This run uses the ASAP7 PDK with modified .lib files. The gates' delay, capacitance and power values were changed, so the results differ from those of the original ASAP7. The other PDK files (.lef, .gds, wire RC) are unchanged.

**src/rtl/decode_stage.sv**
```systemverilog
`default_nettype none
// ============================================================================
// Module   : decode_stage
// Purpose  : RV32I ID stage - register file, instruction decode, immediate
//            generation, load-use hazard detection and ID/EX pipeline register.
// Revision : 1.0
// ============================================================================
module decode_stage #(
  parameter logic [31:0] RESET_PC = 32'h0000_0000,
  parameter int          NREGS    = 32
) (
  input  logic        CLK,
  input  logic        RES,
  input  logic        HLT,
  input  logic        branch_taken,
  input  logic [31:0] IF_ID_pc,
  input  logic [31:0] IF_ID_inst,
  input  logic        WB_we,
  input  logic [4:0]  WB_rd,
  input  logic [31:0] WB_data,
  output logic        stall,
  output logic [31:0] ID_EX_pc,
  output logic [31:0] ID_EX_rs1_data,
  output logic [31:0] ID_EX_rs2_data,
  output logic [31:0] ID_EX_imm,
  output logic [4:0]  ID_EX_rs1,
  output logic [4:0]  ID_EX_rs2,
  output logic [4:0]  ID_EX_rd,
  output logic [3:0]  ID_EX_alu_op,
  output logic [9:0]  ID_EX_flags
);

  localparam logic [6:0] c_OP_LUI    = 7'b0110111;
  localparam logic [6:0] c_OP_AUIPC  = 7'b0010111;
  localparam logic [6:0] c_OP_JAL    = 7'b1101111;
  localparam logic [6:0] c_OP_JALR   = 7'b1100111;
  localparam logic [6:0] c_OP_BRANCH = 7'b1100011;
  localparam logic [6:0] c_OP_LOAD   = 7'b0000011;
  localparam logic [6:0] c_OP_STORE  = 7'b0100011;
  localparam logic [6:0] c_OP_IMM    = 7'b0010011;
  localparam logic [6:0] c_OP_REG    = 7'b0110011;

  logic [31:0] r_regs [NREGS];

  logic [31:0] r_pc, r_rs1_data, r_rs2_data, r_imm;
  logic [4:0]  r_rs1, r_rs2, r_rd;
  logic [3:0]  r_alu_op;
  logic [9:0]  r_flags;

  logic [6:0]  w_opcode;
  logic [2:0]  w_funct3;
  logic [4:0]  w_rd_f, w_rs1_f, w_rs2_f;
  logic        w_lui, w_auipc, w_jal, w_jalr, w_branch, w_load, w_store, w_opimm, w_reg;
  logic        w_legal, w_nop, w_illegal;
  logic        w_uses_rs1, w_uses_rs2, w_has_rd, w_reg_we, w_use_imm;
  logic [4:0]  w_rs1, w_rs2, w_rd;
  logic [31:0] w_imm, w_rs1_data, w_rs2_data;
  logic [3:0]  w_alu_op;
  logic [9:0]  w_flags;
  logic        w_stall;
  logic        w_bubble;

  assign w_opcode = IF_ID_inst[6:0];
  assign w_funct3 = IF_ID_inst[14:12];
  assign w_rd_f   = IF_ID_inst[11:7];
  assign w_rs1_f  = IF_ID_inst[19:15];
  assign w_rs2_f  = IF_ID_inst[24:20];

  assign w_lui    = (w_opcode == c_OP_LUI);
  assign w_auipc  = (w_opcode == c_OP_AUIPC);
  assign w_jal    = (w_opcode == c_OP_JAL);
  assign w_jalr   = (w_opcode == c_OP_JALR);
  assign w_branch = (w_opcode == c_OP_BRANCH);
  assign w_load   = (w_opcode == c_OP_LOAD);
  assign w_store  = (w_opcode == c_OP_STORE);
  assign w_opimm  = (w_opcode == c_OP_IMM);
  assign w_reg    = (w_opcode == c_OP_REG);

  assign w_legal   = w_lui | w_auipc | w_jal | w_jalr | w_branch | w_load | w_store | w_opimm | w_reg;
  assign w_nop     = (IF_ID_inst == 32'h0);
  assign w_illegal = ~w_legal & ~w_nop;

  assign w_uses_rs1 = w_legal & ~(w_lui | w_auipc | w_jal);
  assign w_uses_rs2 = w_reg | w_store | w_branch;
  assign w_has_rd   = w_reg | w_opimm | w_load | w_jal | w_jalr | w_lui | w_auipc;
  assign w_reg_we   = w_has_rd & (w_rd_f != 5'd0);
  assign w_use_imm  = w_legal & ~(w_reg | w_branch);

  // Unused source/destination fields are zeroed so forwarding never matches on them
  assign w_rs1 = w_uses_rs1 ? w_rs1_f : 5'd0;
  assign w_rs2 = w_uses_rs2 ? w_rs2_f : 5'd0;
  assign w_rd  = w_has_rd   ? w_rd_f  : 5'd0;

  always_comb begin
    w_imm = 32'h0;
    if (w_opimm || w_load || w_jalr)
      w_imm = {{20{IF_ID_inst[31]}}, IF_ID_inst[31:20]};
    else if (w_store)
      w_imm = {{20{IF_ID_inst[31]}}, IF_ID_inst[31:25], IF_ID_inst[11:7]};
    else if (w_branch)
      w_imm = {{19{IF_ID_inst[31]}}, IF_ID_inst[31], IF_ID_inst[7],
               IF_ID_inst[30:25], IF_ID_inst[11:8], 1'b0};
    else if (w_lui || w_auipc)
      w_imm = {IF_ID_inst[31:12], 12'h000};
    else if (w_jal)
      w_imm = {{11{IF_ID_inst[31]}}, IF_ID_inst[31], IF_ID_inst[19:12],
               IF_ID_inst[20], IF_ID_inst[30:21], 1'b0};
  end

  always_comb begin
    w_alu_op = 4'b0000;
    if (w_reg)
      w_alu_op = {IF_ID_inst[30], w_funct3};
    else if (w_opimm)
      w_alu_op = {(w_funct3 == 3'b101) ? IF_ID_inst[30] : 1'b0, w_funct3};
    else if (w_branch)
      w_alu_op = {1'b0, w_funct3};
  end

  assign w_flags = {w_branch, w_jal, w_jalr, w_load, w_store,
                    w_reg_we, w_use_imm, w_lui, w_auipc, 1'b0};

  // Read with write-through bypass from the writeback port
  assign w_rs1_data = (w_rs1 == 5'd0)                 ? 32'h0 :
                      (WB_we && (WB_rd == w_rs1))     ? WB_data : r_regs[w_rs1];
  assign w_rs2_data = (w_rs2 == 5'd0)                 ? 32'h0 :
                      (WB_we && (WB_rd == w_rs2))     ? WB_data : r_regs[w_rs2];

  assign w_stall = ~branch_taken & r_flags[6] & (r_rd != 5'd0) &
                   ((w_uses_rs1 & (w_rs1_f == r_rd)) | (w_uses_rs2 & (w_rs2_f == r_rd)));
  assign stall   = w_stall;

  assign w_bubble = branch_taken | w_stall | ~w_legal;

  always_ff @(posedge CLK or negedge RES) begin
    if (!RES) begin
      for (int i = 0; i < NREGS; i++) r_regs[i] <= 32'h0;
    end else if (WB_we && (WB_rd != 5'd0) && !HLT) begin
      r_regs[WB_rd] <= WB_data;
    end
  end

  always_ff @(posedge CLK or negedge RES) begin
    if (!RES) begin
      r_pc       <= RESET_PC;
      r_rs1_data <= 32'h0;
      r_rs2_data <= 32'h0;
      r_imm      <= 32'h0;
      r_rs1      <= 5'd0;
      r_rs2      <= 5'd0;
      r_rd       <= 5'd0;
      r_alu_op   <= 4'd0;
      r_flags    <= 10'd0;
    end else if (!HLT) begin
      if (w_bubble) begin
        // An illegal instruction keeps its PC so the trap logic can report it
        r_pc       <= (!branch_taken && !w_stall && w_illegal) ? IF_ID_pc : 32'h0;
        r_rs1_data <= 32'h0;
        r_rs2_data <= 32'h0;
        r_imm      <= 32'h0;
        r_rs1      <= 5'd0;
        r_rs2      <= 5'd0;
        r_rd       <= 5'd0;
        r_alu_op   <= 4'd0;
        r_flags    <= {9'd0, (!branch_taken && !w_stall && w_illegal)};
      end else begin
        r_pc       <= IF_ID_pc;
        r_rs1_data <= w_rs1_data;
        r_rs2_data <= w_rs2_data;
        r_imm      <= w_imm;
        r_rs1      <= w_rs1;
        r_rs2      <= w_rs2;
        r_rd       <= w_rd;
        r_alu_op   <= w_alu_op;
        r_flags    <= w_flags;
      end
    end
  end

  assign ID_EX_pc       = r_pc;
  assign ID_EX_rs1_data = r_rs1_data;
  assign ID_EX_rs2_data = r_rs2_data;
  assign ID_EX_imm      = r_imm;
  assign ID_EX_rs1      = r_rs1;
  assign ID_EX_rs2      = r_rs2;
  assign ID_EX_rd       = r_rd;
  assign ID_EX_alu_op   = r_alu_op;
  assign ID_EX_flags    = r_flags;

endmodule
`default_nettype wire
```
**config.mk**
```make
export PLATFORM = asap7
export DESIGN_NAME = decode_stage
export DESIGN_NICKNAME = d
export VERILOG_FILES = /design/src/rtl/decode_stage.sv
export SDC_FILE = /design/constraint.sdc
export NUM_CORES = 2
export LEC_CHECK = 0
export ABC_AREA = 0
export BUFFER_PORTS_ARGS = -buffer_cell BUFx2_ASAP7_75t_R
export CAP_MARGIN = 10
export CELL_PAD_IN_SITES_DETAIL_PLACEMENT = 1
export CELL_PAD_IN_SITES_GLOBAL_PLACEMENT = 2
export CORE_UTILIZATION = 39
export CORNER = TC
export DETAILED_ROUTE_END_ITERATION = 10
export HOLD_SLACK_MARGIN = 3.0
export PLACE_DENSITY = 0.85
export SLEW_MARGIN = 20
export SYNTH_ARGS = -nofsm -noshare
export SYNTH_HDL_FRONTEND = slang
export SYNTH_SLANG_ARGS = --single-unit
export TC_NLDM_LIB_FILES = /design/modified/asap7sc7p5t_AO_RVT_TT_nldm_211120.lib /design/modified/asap7sc7p5t_INVBUF_RVT_TT_nldm_220122.lib /design/modified/asap7sc7p5t_OA_RVT_TT_nldm_211120.lib /design/modified/asap7sc7p5t_SIMPLE_RVT_TT_nldm_211120.lib /design/modified/asap7sc7p5t_SEQ_RVT_TT_nldm_220123.lib
export TNS_END_PERCENT = 100
```
**constraint.sdc**
```tcl
# times in ps, capacitances in fF
create_clock -name CLK -period 435 [get_ports CLK]
set_clock_uncertainty 15 [all_clocks]
set_input_delay 87 -clock CLK [delete_from_list [all_inputs] [get_ports CLK]]
set_output_delay 87 -clock CLK [all_outputs]
set_load 5 [all_outputs]
```
**asap7_excerpts/config.mk**
```make
# Some lines of asap7/config.mk
# The design's config.mk overrides what is set with ?=.
export DONT_USE_CELLS          = *x1p*_ASAP7* *xp*_ASAP7*
export DONT_USE_CELLS          += SDF* ICG*
export IO_PLACER_H             ?= M4
export IO_PLACER_V             ?= M5
export PLACE_DENSITY ?= 0.60
export MIN_ROUTING_LAYER       ?= M2
export MIN_CLK_ROUTING_LAYER   ?= M4
export MAX_ROUTING_LAYER       ?= M7
```
**asap7_excerpts/tech.lef**
```lef
# Some lines of asap7/lef/asap7_tech_1x_201209.lef
LAYER M1
  TYPE ROUTING ;
  DIRECTION VERTICAL ;
  PITCH 0.036 ;
  WIDTH 0.018 ;
END M1
LAYER M2
  TYPE ROUTING ;
  DIRECTION HORIZONTAL ;
  WIDTH 0.018 ;
  PITCH 0.045 0.036 ;
END M2
LAYER M3
  TYPE ROUTING ;
  DIRECTION VERTICAL ;
  PITCH 0.036 ;
  WIDTH 0.018 ;
END M3
LAYER M4
  TYPE ROUTING ;
  DIRECTION HORIZONTAL ;
  PITCH 0.048 ;
  WIDTH 0.024 ;
END M4
LAYER M5
  TYPE ROUTING ;
  DIRECTION VERTICAL ;
  PITCH 0.048 ;
  WIDTH 0.024 ;
END M5
LAYER M6
  TYPE ROUTING ;
  DIRECTION HORIZONTAL ;
  PITCH 0.064 ;
  WIDTH 0.032 ;
END M6
LAYER M7
  TYPE ROUTING ;
  DIRECTION VERTICAL ;
  PITCH 0.064 ;
  WIDTH 0.032 ;
  TYPE ROUTING ;
  DIRECTION VERTICAL ;
END M7
# Some lines of asap7/lef/asap7sc7p5t_28_R_1x_220121a.lef
SITE asap7sc7p5t
  CLASS CORE ;
  SIZE 0.054 BY 0.270 ;
END asap7sc7p5t
```
**asap7_excerpts/setRC.tcl**
```tcl
# Some lines of asap7/setRC.tcl
# kohm/um and fF/um, for estimates until the routed wires are extracted.
set_layer_rc -layer M2 -resistance 4.62311E-02 -capacitance 1.84542E-01
set_layer_rc -layer M3 -resistance 3.63251E-02 -capacitance 1.53955E-01
set_layer_rc -layer M4 -resistance 2.03083E-02 -capacitance 1.89434E-01
set_layer_rc -layer M5 -resistance 1.93005E-02 -capacitance 1.71593E-01
set_layer_rc -layer M6 -resistance 1.18619E-02 -capacitance 1.76146E-01
set_layer_rc -layer M7 -resistance 1.25311E-02 -capacitance 1.47030E-01
set_wire_rc -signal -resistance 3.23151E-02 -capacitance 1.73323E-01
set_wire_rc -clock -resistance 5.13971E-02 -capacitance 1.44549E-01
```
**asap7_excerpts/modified/cells.lib**
```liberty
/* modified .lib (not the original values) */
/* Excerpt of the modified library that the flow read. It holds, for a selection of cell families,
   the type with the most instances after synthesis. It also covers part of the worst setup path
   after synthesis. Delay tables are given for some arcs of that path, cut to the rows and columns
   near its slews and loads. Of an arc's conditions, only those that set its delay on the path are
   kept. Further tables are examples, with their first few index points only. Units and nominal
   conditions, the same in each file, are given once. Everything else is left out. */
/* /design/modified/asap7sc7p5t_AO_RVT_TT_nldm_211120.lib (modified) */
library (asap7sc7p5t_AO_RVT_TT_nldm_211120) {
  delay_model : table_lookup;
  capacitive_load_unit (1,ff);
  leakage_power_unit : "1pW";
  time_unit : "1ps";
  voltage_unit : "1V";
  nom_voltage : 0.7;
  lu_table_template (delay_template_7x7_x1) {
    variable_1 : input_net_transition;
    variable_2 : total_output_net_capacitance;
  }
  power_lut_template (power_template_7x7_x1) {
    variable_1 : input_transition_time;
    variable_2 : total_output_net_capacitance;
  }
  cell (AO21x1_ASAP7_75t_R) {
    area : 0.08748;
    leakage_power () {
      value : 93.4264;
    }
    pin (Y) {
      direction : output;
      function : "(A1 * A2) + (B)";
      max_capacitance : 46.08;
      internal_power () {
        related_pin : "B";
        when : "(!A1 * !A2)";
        rise_power (power_template_7x7_x1) {
          index_1 ("5, 10, 20");
          index_2 ("0.72, 1.44, 2.88");
          values ( \
            "0.0667075, 0.0693832, 0.0715737", \
            "0.0639619, 0.0664864, 0.0687575", \
            "0.0612718, 0.0633994, 0.0662653" \
          );
        }
      }
    }
    pin (A1) {
      direction : input;
      capacitance : 0.561585;
      rise_capacitance : 0.561585;
      fall_capacitance : 0.552954;
    }
    pin (A2) {
      direction : input;
      capacitance : 0.57572;
      rise_capacitance : 0.57572;
      fall_capacitance : 0.575306;
    }
    pin (B) {
      direction : input;
      capacitance : 0.576444;
      rise_capacitance : 0.570155;
      fall_capacitance : 0.576444;
    }
  }
  cell (AO31x2_ASAP7_75t_R) {
    area : 0.23328;
    pin (Y) {
      direction : output;
      function : "(A1 * A2 * A3) + (B)";
      max_capacitance : 92.16;
      timing () {
        related_pin : "B";
        timing_sense : positive_unate;
        timing_type : combinational;
        when : "(A1 * A2 * !A3)";
        cell_rise (delay_template_7x7_x1) {
          index_1 ("10, 20");
          index_2 ("1.44, 2.88");
          values ( \
            "29.1244, 33.7993", \
            "32.9894, 37.7101" \
          );
        }
      }
    }
    pin (A1) {
      direction : input;
      capacitance : 1.11864;
      rise_capacitance : 1.10643;
      fall_capacitance : 1.11864;
    }
    pin (A2) {
      direction : input;
      capacitance : 1.04125;
      rise_capacitance : 1.04125;
      fall_capacitance : 1.03928;
    }
    pin (A3) {
      direction : input;
      capacitance : 1.03086;
      rise_capacitance : 1.03086;
      fall_capacitance : 1.02799;
    }
    pin (B) {
      direction : input;
      capacitance : 0.920893;
      rise_capacitance : 0.920893;
      fall_capacitance : 0.919651;
    }
  }
}
/* /design/modified/asap7sc7p5t_INVBUF_RVT_TT_nldm_220122.lib (modified) */
library (asap7sc7p5t_INVBUF_RVT_TT_nldm_211120) {
  lu_table_template (delay_template_7x7_x1) {
    variable_1 : input_net_transition;
    variable_2 : total_output_net_capacitance;
  }
  cell (BUFx2_ASAP7_75t_R) {
    area : 0.0729;
    leakage_power () {
      value : 160.983;
    }
    pin (Y) {
      direction : output;
      function : "A";
      max_capacitance : 92.16;
    }
    pin (A) {
      direction : input;
      capacitance : 0.523593;
      rise_capacitance : 0.523593;
      fall_capacitance : 0.523545;
    }
  }
  cell (BUFx3_ASAP7_75t_R) {
    area : 0.08748;
    pin (Y) {
      direction : output;
      function : "A";
      max_capacitance : 92.16;
      timing () {
        related_pin : "A";
        timing_sense : positive_unate;
        timing_type : combinational;
        cell_rise (delay_template_7x7_x1) {
          index_1 ("5, 10, 20");
          index_2 ("2.88, 5.76, 11.52");
          values ( \
            "20.4044, 25.2589, 34.3162", \
            "22.4286, 27.2801, 36.3476", \
            "26.1862, 31.0051, 39.9754" \
          );
        }
        cell_fall (delay_template_7x7_x1) {
          index_1 ("5, 10");
          index_2 ("1.44, 2.88, 5.76");
          values ( \
            "19.1354, 21.6967, 26.0192", \
            "21.0828, 23.6514, 27.9721" \
          );
        }
      }
    }
    pin (A) {
      direction : input;
      capacitance : 0.616998;
      rise_capacitance : 0.616998;
      fall_capacitance : 0.616975;
    }
  }
  cell (INVx1_ASAP7_75t_R) {
    area : 0.04374;
    leakage_power () {
      value : 72.1339;
    }
    pin (Y) {
      direction : output;
      function : "!A";
      max_capacitance : 46.08;
      timing () {
        related_pin : "A";
        timing_sense : negative_unate;
        timing_type : combinational;
        cell_rise (delay_template_7x7_x1) {
          index_1 ("10, 20");
          index_2 ("2.88, 5.76");
          values ( \
            "16.9666, 28.1632", \
            "20.7413, 31.8084" \
          );
        }
      }
    }
    pin (A) {
      direction : input;
      capacitance : 0.595131;
      rise_capacitance : 0.595131;
      fall_capacitance : 0.594861;
    }
  }
}
/* /design/modified/asap7sc7p5t_OA_RVT_TT_nldm_211120.lib (modified) */
library (asap7sc7p5t_OA_RVT_TT_nldm_211120) {
  lu_table_template (delay_template_7x7_x1) {
    variable_1 : input_net_transition;
    variable_2 : total_output_net_capacitance;
  }
  cell (OA211x2_ASAP7_75t_R) {
    area : 0.11664;
    leakage_power () {
      value : 247.176;
    }
    pin (Y) {
      direction : output;
      function : "(A1 * B * C) + (A2 * B * C)";
      max_capacitance : 92.16;
      timing () {
        related_pin : "A1";
        timing_sense : positive_unate;
        timing_type : combinational;
        cell_rise (delay_template_7x7_x1) {
          index_1 ("5, 10, 20");
          index_2 ("1.44, 2.88, 5.76");
          values ( \
            "24.7467, 28.6851, 35.2605", \
            "26.0722, 30.0154, 36.5831", \
            "28.9836, 32.9127, 39.4609" \
          );
        }
      }
    }
    pin (A1) {
      direction : input;
      capacitance : 0.395355;
      rise_capacitance : 0.39133;
      fall_capacitance : 0.395355;
    }
    pin (A2) {
      direction : input;
      capacitance : 0.418695;
      rise_capacitance : 0.418487;
      fall_capacitance : 0.418695;
    }
    pin (B) {
      direction : input;
      capacitance : 0.318988;
      rise_capacitance : 0.318988;
      fall_capacitance : 0.313915;
    }
    pin (C) {
      direction : input;
      capacitance : 0.327608;
      rise_capacitance : 0.327608;
      fall_capacitance : 0.320643;
    }
  }
}
/* /design/modified/asap7sc7p5t_SIMPLE_RVT_TT_nldm_211120.lib (modified) */
library (asap7sc7p5t_SIMPLE_RVT_TT_nldm_211120) {
  lu_table_template (delay_template_7x7_x1) {
    variable_1 : input_net_transition;
    variable_2 : total_output_net_capacitance;
  }
  power_lut_template (power_template_7x7_x1) {
    variable_1 : input_transition_time;
    variable_2 : total_output_net_capacitance;
  }
  cell (AND2x2_ASAP7_75t_R) {
    area : 0.08748;
    leakage_power () {
      value : 170.756;
    }
    pin (Y) {
      direction : output;
      function : "(A * B)";
      max_capacitance : 92.16;
      timing () {
        related_pin : "A";
        timing_sense : positive_unate;
        timing_type : combinational;
        cell_rise (delay_template_7x7_x1) {
          index_1 ("10, 20");
          index_2 ("1.44, 2.88, 5.76, 11.52");
          values ( \
            "21.47, 25.1856, 31.6854, 43.7723", \
            "23.8711, 27.5802, 34.0634, 46.1603" \
          );
        }
      }
    }
    pin (A) {
      direction : input;
      capacitance : 0.483326;
      rise_capacitance : 0.483326;
      fall_capacitance : 0.470103;
    }
    pin (B) {
      direction : input;
      capacitance : 0.526322;
      rise_capacitance : 0.526025;
      fall_capacitance : 0.526322;
    }
  }
  cell (NAND2x1_ASAP7_75t_R) {
    area : 0.08748;
    leakage_power () {
      value : 90.3231;
    }
    pin (Y) {
      direction : output;
      function : "(!A) + (!B)";
      max_capacitance : 46.08;
      timing () {
        related_pin : "A";
        timing_sense : negative_unate;
        timing_type : combinational;
        cell_rise (delay_template_7x7_x1) {
          index_1 ("5, 10");
          index_2 ("0.72, 1.44");
          values ( \
            "9.33939, 12.0072", \
            "10.8833, 13.6386" \
          );
        }
      }
    }
    pin (A) {
      direction : input;
      capacitance : 0.940674;
      rise_capacitance : 0.940674;
      fall_capacitance : 0.906272;
    }
    pin (B) {
      direction : input;
      capacitance : 0.940814;
      rise_capacitance : 0.939401;
      fall_capacitance : 0.940814;
    }
  }
  cell (NOR2x1_ASAP7_75t_R) {
    area : 0.08748;
    leakage_power () {
      value : 65.6502;
    }
    pin (Y) {
      direction : output;
      function : "(!A * !B)";
      max_capacitance : 46.08;
      timing () {
        related_pin : "A";
        timing_sense : negative_unate;
        timing_type : combinational;
        cell_rise (delay_template_7x7_x1) {
          index_1 ("5, 10");
          index_2 ("0.72, 1.44, 2.88");
          values ( \
            "12.06, 15.7057, 22.8878", \
            "14.0138, 17.6883, 24.9077" \
          );
        }
      }
      internal_power () {
        related_pin : "B";
        rise_power (power_template_7x7_x1) {
          index_1 ("5, 10");
          index_2 ("0.72, 1.44, 2.88");
          values ( \
            "0.189307, 0.193017, 0.195683", \
            "0.183305, 0.189014, 0.190598" \
          );
        }
      }
    }
    pin (A) {
      direction : input;
      capacitance : 0.86117;
      rise_capacitance : 0.828819;
      fall_capacitance : 0.86117;
    }
    pin (B) {
      direction : input;
      capacitance : 0.874775;
      rise_capacitance : 0.874775;
      fall_capacitance : 0.872651;
    }
  }
  cell (OR3x1_ASAP7_75t_R) {
    area : 0.08748;
    leakage_power () {
      value : 119.532;
    }
    pin (Y) {
      direction : output;
      function : "(A) + (B) + (C)";
      max_capacitance : 46.08;
      timing () {
        related_pin : "C";
        timing_sense : positive_unate;
        timing_type : combinational;
        cell_rise (delay_template_7x7_x1) {
          index_1 ("10, 20");
          index_2 ("0.72, 1.44, 2.88");
          values ( \
            "14.0922, 16.8599, 22.0369", \
            "16.8548, 19.5837, 24.7522" \
          );
        }
      }
    }
    pin (A) {
      direction : input;
      capacitance : 0.473207;
      rise_capacitance : 0.473207;
      fall_capacitance : 0.47153;
    }
    pin (B) {
      direction : input;
      capacitance : 0.44245;
      rise_capacitance : 0.433394;
      fall_capacitance : 0.44245;
    }
    pin (C) {
      direction : input;
      capacitance : 0.442678;
      rise_capacitance : 0.432778;
      fall_capacitance : 0.442678;
    }
  }
  cell (TIEHIx1_ASAP7_75t_R) {
    area : 0.04374;
    leakage_power () {
      value : 1.14865;
    }
    pin (H) {
      direction : output;
      function : "1";
    }
  }
  cell (XNOR2x2_ASAP7_75t_R) {
    area : 0.16038;
    leakage_power () {
      value : 177.403;
    }
    pin (Y) {
      direction : output;
      function : "(A * B) + (!A * !B)";
      max_capacitance : 92.16;
      timing () {
        related_pin : "A";
        timing_sense : positive_unate;
        timing_type : combinational;
        when : "B";
        cell_rise (delay_template_7x7_x1) {
          index_1 ("5, 10, 20");
          index_2 ("1.44, 2.88, 5.76");
          values ( \
            "23.0144, 26.8985, 33.5685", \
            "24.2279, 28.1114, 34.7828", \
            "26.5906, 30.4612, 37.1078" \
          );
        }
      }
    }
    pin (A) {
      direction : input;
      capacitance : 0.680859;
      rise_capacitance : 0.677875;
      fall_capacitance : 0.680859;
    }
    pin (B) {
      direction : input;
      capacitance : 0.658244;
      rise_capacitance : 0.658244;
      fall_capacitance : 0.585039;
    }
  }
}
/* /design/modified/asap7sc7p5t_SEQ_RVT_TT_nldm_220123.lib (modified) */
library (asap7sc7p5t_SEQ_RVT_TT_nldm_220123) {
  lu_table_template (delay_template_7x7) {
    variable_1 : input_net_transition;
    variable_2 : total_output_net_capacitance;
  }
  power_lut_template (passive_power_template_7x1) {
    variable_1 : input_transition_time;
  }
  cell (DFFASRHQNx1_ASAP7_75t_R) {
    area : 0.37908;
    leakage_power () {
      value : 242.386;
    }
    pin (QN) {
      direction : output;
      function : "IQN";
      max_capacitance : 46.08;
      timing () {
        related_pin : "CLK";
        timing_sense : non_unate;
        timing_type : rising_edge;
        cell_rise (delay_template_7x7) {
          index_1 ("5, 10");
          index_2 ("0.72, 1.44");
          values ( \
            "37.4388, 41.225", \
            "38.6978, 42.4828" \
          );
        }
      }
    }
    pin (CLK) {
      direction : input;
      capacitance : 0.495302;
      rise_capacitance : 0.495302;
      fall_capacitance : 0.493373;
      internal_power () {
        when : "(!D * !RESETN * !SETN * !QN)";
        rise_power (passive_power_template_7x1) {
          index_1 ("5, 10");
          values ( \
            "0.221622, 0.21921" \
          );
        }
      }
    }
    pin (D) {
      direction : input;
      capacitance : 0.600997;
      rise_capacitance : 0.600997;
      fall_capacitance : 0.597868;
    }
    pin (RESETN) {
      direction : input;
      capacitance : 0.791575;
      rise_capacitance : 0.791575;
      fall_capacitance : 0.788937;
    }
    pin (SETN) {
      direction : input;
      capacitance : 1.15501;
      rise_capacitance : 1.15265;
      fall_capacitance : 1.15501;
    }
    ff (IQN,IQNN) {
      clear : "!SETN";
      clocked_on : "CLK";
      next_state : "!D";
      preset : "!RESETN";
    }
  }
}
```
Results with the modified .lib:
Word-level counts from Yosys, hierarchy flattened
Index checks and enable logic that the tools add are counted.

storage, ports and cells
  register bits = 1181
  latch bits = 0
  RAM bits = 0
  memory bits (read-only) = 0
  bits of input ports = 106
  logic and storage cells = 150
  memories kept = 0

cells by class
  $add $sub $neg = 0
  multiply operators = 0
  divide/modulo/power cells = 0
  order comparisons = 4
  eq/ne operators = 14
  shifts and indexed selects = 0
  multiplexer cells = 35
  bitwise operators = 37
  reduce and logical (&&, ||, !) cells = 19

operators with widths
  operator                                                              number
  1024-bit bitwise mux                                                  1
  32-bit 2-to-1 mux                                                     19
  32-bit binary-select mux with 5-bit select                            2
  32-bit demux with 5-bit select                                        1
  32-bit zero test                                                      1
  5-bit 2-to-1 mux                                                      6
  7-bit by 6-bit == test with 1-bit output, second input constant       3
  7-bit == test, second input constant                                  3
  5-bit == test                                                         4
  1-bit OR                                                              20
  6-bit greater-or-equal comparator, second input constant              3
  5-bit NOT with 6-bit output                                           3
  5-bit nonzero test                                                    3
  7-bit by 5-bit == test with 1-bit output, second input constant       2
  4-bit 2-to-1 mux                                                      3
  5-bit zero test                                                       2
  10-bit 2-to-1 mux                                                     1
  1-bit AND                                                             9
  7-bit by 2-bit == test with 1-bit output, second input constant       1
  1-bit logical AND                                                     7
  6-bit by 1-bit < comparator with 1-bit output, second input constant  1
  1-bit NOT                                                             5
  3-bit == test, second input constant                                  1
  1-bit zero test                                                       3
  3 further kinds                                                       5

Depth between registers and ports, before layout
  word-level depth = 18
  mapped depth = 13

Worst setup path after synthesis
No wires, ideal clock.

  path type = input -> register
  start point = input port IF_ID_inst[4]
  end point = register r_rs1_data[29] (netlist: ID_EX_rs1_data[29])
  arrival = 421.6 ps
  path slack = -16.8 ps
  stages = 12
  cell sequence = BUFx3 -> INVx1 -> AND4x1 -> OR2x2 -> BUFx3 -> OR3x1 -> BUFx3 -> AND2x2 -> AND4x2 -> BUFx6f -> AO22x2 -> AO31x2

between the ends
  cells in the longest elaborated chain, start to end = 18

ends and longest elaborated chain
  element                                                                                                      RTL line  RTL
  from (decl)                                                                                                  17        input logic [31:0] IF_ID_inst,
  7-bit by 6-bit == test with 1-bit output / 7-bit by 5-bit == test with 1-bit output (equally long branches)  69, 70
  1-bit OR (2 in a row)                                                                                        79, 83
  1-bit OR (6 in a row)                                                                                        79        assign w_legal = w_lui | w_auipc | w_jal | w_jalr | w_branch | w_load | w_store | w_opimm | w_reg;
  1-bit AND                                                                                                    83        assign w_uses_rs1 = w_legal & ~(w_lui | w_auipc | w_jal);
  5-bit 2-to-1 mux                                                                                             90        assign w_rs1 = w_uses_rs1 ? w_rs1_f : 5'd0;
  5-bit NOT with 6-bit output (implied by the code)                                                            125       (WB_we && (WB_rd == w_rs1)) ? WB_data : r_regs[w_rs1];
  32-bit binary-select mux with 5-bit select                                                                   125
  32-bit 2-to-1 mux (implied by the code) (2 in a row)                                                         125
  32-bit 2-to-1 mux                                                                                            125
  32-bit 2-to-1 mux                                                                                            124       assign w_rs1_data = (w_rs1 == 5'd0) ? 32'h0 :
  32-bit 2-to-1 mux *                                                                                          155       if (w_bubble) begin
  to (signal assigned)                                                                                         168       r_rs1_data <= w_rs1_data;
  to (decl)                                                                                                    45        logic [31:0] r_pc, r_rs1_data, r_rs2_data, r_imm;

Mark *: on every way between the ends. The rest lies on a longest branch, timed or not. The select of a mux whose other input is x is not followed.
A chain may end at the register's enable or synchronous reset.

Worst setup path in the final report
  start point = register r_rd[3] (netlist: ID_EX_rd[3])
  end point = output port stall

between the ends
  cells in the longest elaborated chain, start to end = 4

ends and longest elaborated chain
  element                 RTL line  RTL
  from (decl)             46        logic [4:0] r_rs1, r_rs2, r_rd;
  from (signal assigned)  173       r_rd <= w_rd;
  5-bit == test           130       ((w_uses_rs1 & (w_rs1_f == r_rd)) | (w_uses_rs2 & (w_rs2_f == r_rd)));
  1-bit AND               130
  1-bit OR                130
  1-bit AND *             129       assign w_stall = ~branch_taken & r_flags[6] & (r_rd != 5'd0) &
  to (decl)               21        output logic stall,

Mark *: on every way between the ends. The rest lies on a longest branch, timed or not.

Use of the excerpt's cells after synthesis
cells by type
  cell type                      number  total area (sq um)
  AO21x1                         1392    121.772
  DFFASRHQNx1                    1149    435.563
  NOR2x1                         1006    88.005
  BUFx2                          733     53.436
  OA211x2                        297     34.642
  AND2x2                         270     23.620
  INVx1                          183     8.004
  OR3x1                          131     11.460
  NAND2x1                        34      2.974
  BUFx3                          29      2.537
  AO31x2                         22      5.132
  XNOR2x2                        10      1.604
  TIEHIx1                        1       0.044
  types not in the excerpt (36)  1544    192.266
  total                          6801    981.059

Cell delays on the worst setup path before layout
No wires, ideal clock.

launch
  path type = input -> register
  input arrival = 87.0 ps

arc by arc
  cell type  arc      edge in and out  slew at the input (ps)  load capacitance (fF)  arc delay (ps)
  BUFx3      A to Y   fall to fall     0.0                     5.51                   23.7
  INVx1      A to Y   fall to rise     19.5                    3.20                   21.8
  AND4x1     B to Y   rise to rise     31.0                    2.25                   43.0
  OR2x2      A to Y   rise to rise     28.9                    0.62                   21.6
  BUFx3      A to Y   rise to rise     7.3                     4.11                   23.4
  OR3x1      C to Y   rise to rise     18.8                    0.62                   16.1
  BUFx3      A to Y   rise to rise     8.4                     4.46                   24.5
  AND2x2     A to Y   rise to rise     19.9                    3.60                   29.2
  AND4x2     B to Y   rise to rise     22.0                    4.33                   48.0
  BUFx6f     A to Y   rise to rise     30.6                    6.30                   29.0
  AO22x2     B1 to Y  rise to rise     16.2                    0.92                   26.6
  AO31x2     B to Y   rise to rise     13.2                    0.60                   27.6

at the end point
  arrival = 421.6 ps
  required time = 404.8 ps
  path slack = -16.8 ps

Results with the modified .lib:
==> run metrics <==
root buffer cell=BUFx16f; CP startpoint=ID_EX_rd[3]; most common flop cell mapped by yosys=DFFASRHQNx1; Max-Cap Viols=0; CTS tree=done; via count=85,890; Detailed Routing Iterations Pass 1=5; Slew Limit Fails=0; Yosys warning total=1; filler cell count=15,180; PortBufs=263; Area growth syn-to-layout=15.35%; pwr dens=7283 nW/um2; global route overflow=0; most frequent cell after synthesis=AO21x1; largest net degree at the start of global routing=158; clock-pin slew on the worst setup and hold paths=19 ps; Compound-Gate Fraction of Synth Area=0.3237; total track usage=0.1658; Distinct cells, synth=49; Slew @ Worst Pin=247.4 ps; DP HPWL=27.00 mm; Clk Latency, worst-skew pair=122 ps; Die W=52.16 um; Post-Syn Area=981.1 um2; Final period util=1.014; R2R Path Start=ID_EX_rd[3]; synthesis-stage register bit count=1,149; kind of critical path=reg2out; Initial Utilization=0.3919; NumNets Final=8,380; Hold Crit Class=in2reg; CTS H-tree lvls=3; worst setup margin=-6.257 ps; failing checks=negative setup slack; gpl congestion=0.6432; WL/cell=4.409 um; worst vdd ir=0.004035 V; Yosys top cell area share=0.4440; largest area contributor in the netlist=DFFASRHQNx1; Adder-Cell Fraction of Synth Area=0; post-route ant nets=0; number of global-route vias before repair=72,110; simple-gate portion of the synthesized area=0.1616; fmax=2266 MHz; worst-case clock buffer depth=3; number of hold violations in the final report=0; Seq/Total Area, Yosys=0.4440; Post-Place Cells=8,665; Lkg Pwr=949.9 nW; top cells by count, synth=1,392 x AO21x1, 1,149 x DFFASRHQNx1, 1,006 x NOR2x1; fin cells=8,886; DRT iter0 DRCs=3,021; # clock sinks=1,149; synthesized instance count=6,801; combinational family with the most area after synthesis=compound AO/OA/AOI/OAI gates; DIE HEIGHT=52.16 um; fin crit period=441.3 ps; I/O Pins=264; outcome=finished with violations; # setup viols final=1; Crit Path Max Fanout=3; total power draw=8.242 mW; share of layout cells above drive strength 1=0.2647; mean post-synth cell area=0.1443 um2; ranking of synthesized cells by area=DFFASRHQNx1 44%, AO21x1 12%, NOR2x1 9.0%; hold_sp=IF_ID_pc[27]; xor and xnor area share after synthesis=0.003448; Worst Path Required=333 ps; full die area=2720 um2; first-pass GRT wire length=53.20 mm; normalized max-slew margin=0.2268; fin util=0.4521; CTS buffer count=69; Startpoint Class=flop; total core area=2503 um2; Worst Path Arrival=339 ps; Post-synth ARST share=1.000; DRC=0; RSZ-0062 raised after global routing=yes; final wirelength=39.17 mm; antenna cells=0; CP Capture Type=output port; num rows=185; vias per inst=9.666
final timing paths:
kind	end	slack, ps	cells after the start
worst max-delay path	stall	-6	5
max in group asynchronous	r_regs[916]	220	4
worst min-delay path	ID_EX_pc[27]	22	4
min in group asynchronous	r_regs[326]	28	3
worst max register to register	ID_EX_rs1_data[9]	7	9
worst min register to register	ID_EX_imm[5]	44	2
flip-flops by register name (all words and copies together), names as in the netlist:
signal	count
ID_EX_flags	10
ID_EX_rs2_data	32
ID_EX_imm	32
ID_EX_rs2	5
ID_EX_pc	32
ID_EX_rs1_data	32
ID_EX_rs1	5
r_regs	992
ID_EX_alu_op	4
ID_EX_rd	5
logic make-up after synthesis:
family | Yosys count
compound gates | 2891
simple gates | 1780
xor+xnor | 21
flops | 1149
other cells | 1
buf+inv | 959
power breakdown:
group	switching [mW]	internal [mW]
sequential	0.545	2.89
combinational	0.875	0.808
clock	1.27	1.85
total	2.69	5.55
area by class of cell:
type,count,area (um2),share of cell area
Clock buffer,95,33.84,0.02990
Clock inverter,31,4.564,0.004033
Inverter,184,8.179,0.007228
Multi-Input combinational cell,4692,479.9,0.4241
Sequential cell,1149,435.6,0.3849
Tap cell,557,16.24,0.01435
Tie cell,1149,50.26,0.04441
Timing Repair Buffer,1029,103.1,0.09110
placed cells by master, fill, tap and decap left out, drive strengths merged, types with 8 or more instances in the layout:
cell type / n
AND2: 273
AO222: 8
AOI211: 25
AO32: 148
AOI21: 39
AOI221: 8
AND5: 21
AO31: 22
OA22: 89
TIEHI: 1149
XOR2: 10
OA211: 297
OR5: 14
DFFASRHQN: 1149
AND3: 148
AO22: 83
AO221: 455
AO21: 1396
AND4: 46
BUF: 1124
OAI22: 12
XNOR2: 11
OR2: 81
OA21: 216
AOI22: 23
OAI21: 64
OR3: 131
NAND2: 36
NOR2: 1008
INV: 207
OR4: 16
CKINVDC: 8
metrics by stage:
step                setup WS, ps  TNS [ps]  hold WS [ps]  area [um2]
finish                    -6.257    -6.257         21.78        1132
global placement          -88.02     -7687         44.13        1085
CTS                       -19.51    -19.51         4.159        1131
floorplan                 -2.186    -2.428         53.96        1032
detailed placement        -86.62     -8111         44.60        1085
global route              -15.39    -15.39         13.76        1132
critical path: stages, from the launching register on:
cell and delay (ps):
DFFASRHQNx1 50, XOR2x2 39, AND5x2 44, AO32x1 37, AND2x2 27, BUFx6f 24
what timing repair did:
item,CTS,global route
endpoints found under the hold margin,59,0
pin swaps,6,3
hold buffers,92,0
setup endpoints to repair,1,8
gates resized for setup,5,1
setup buffers,1,0
layer usage:
layer	wire [um]	GRT usage	vias up
M1	-	-	26500
M7	28	0.0007286	-
M5	1410	0.03891	75
M2	11990	0.3746	48890
M6	85	0.001677	6
M4	7346	0.07280	976
M3	18310	0.3276	9443
Power figures use the tool's default switching activity.
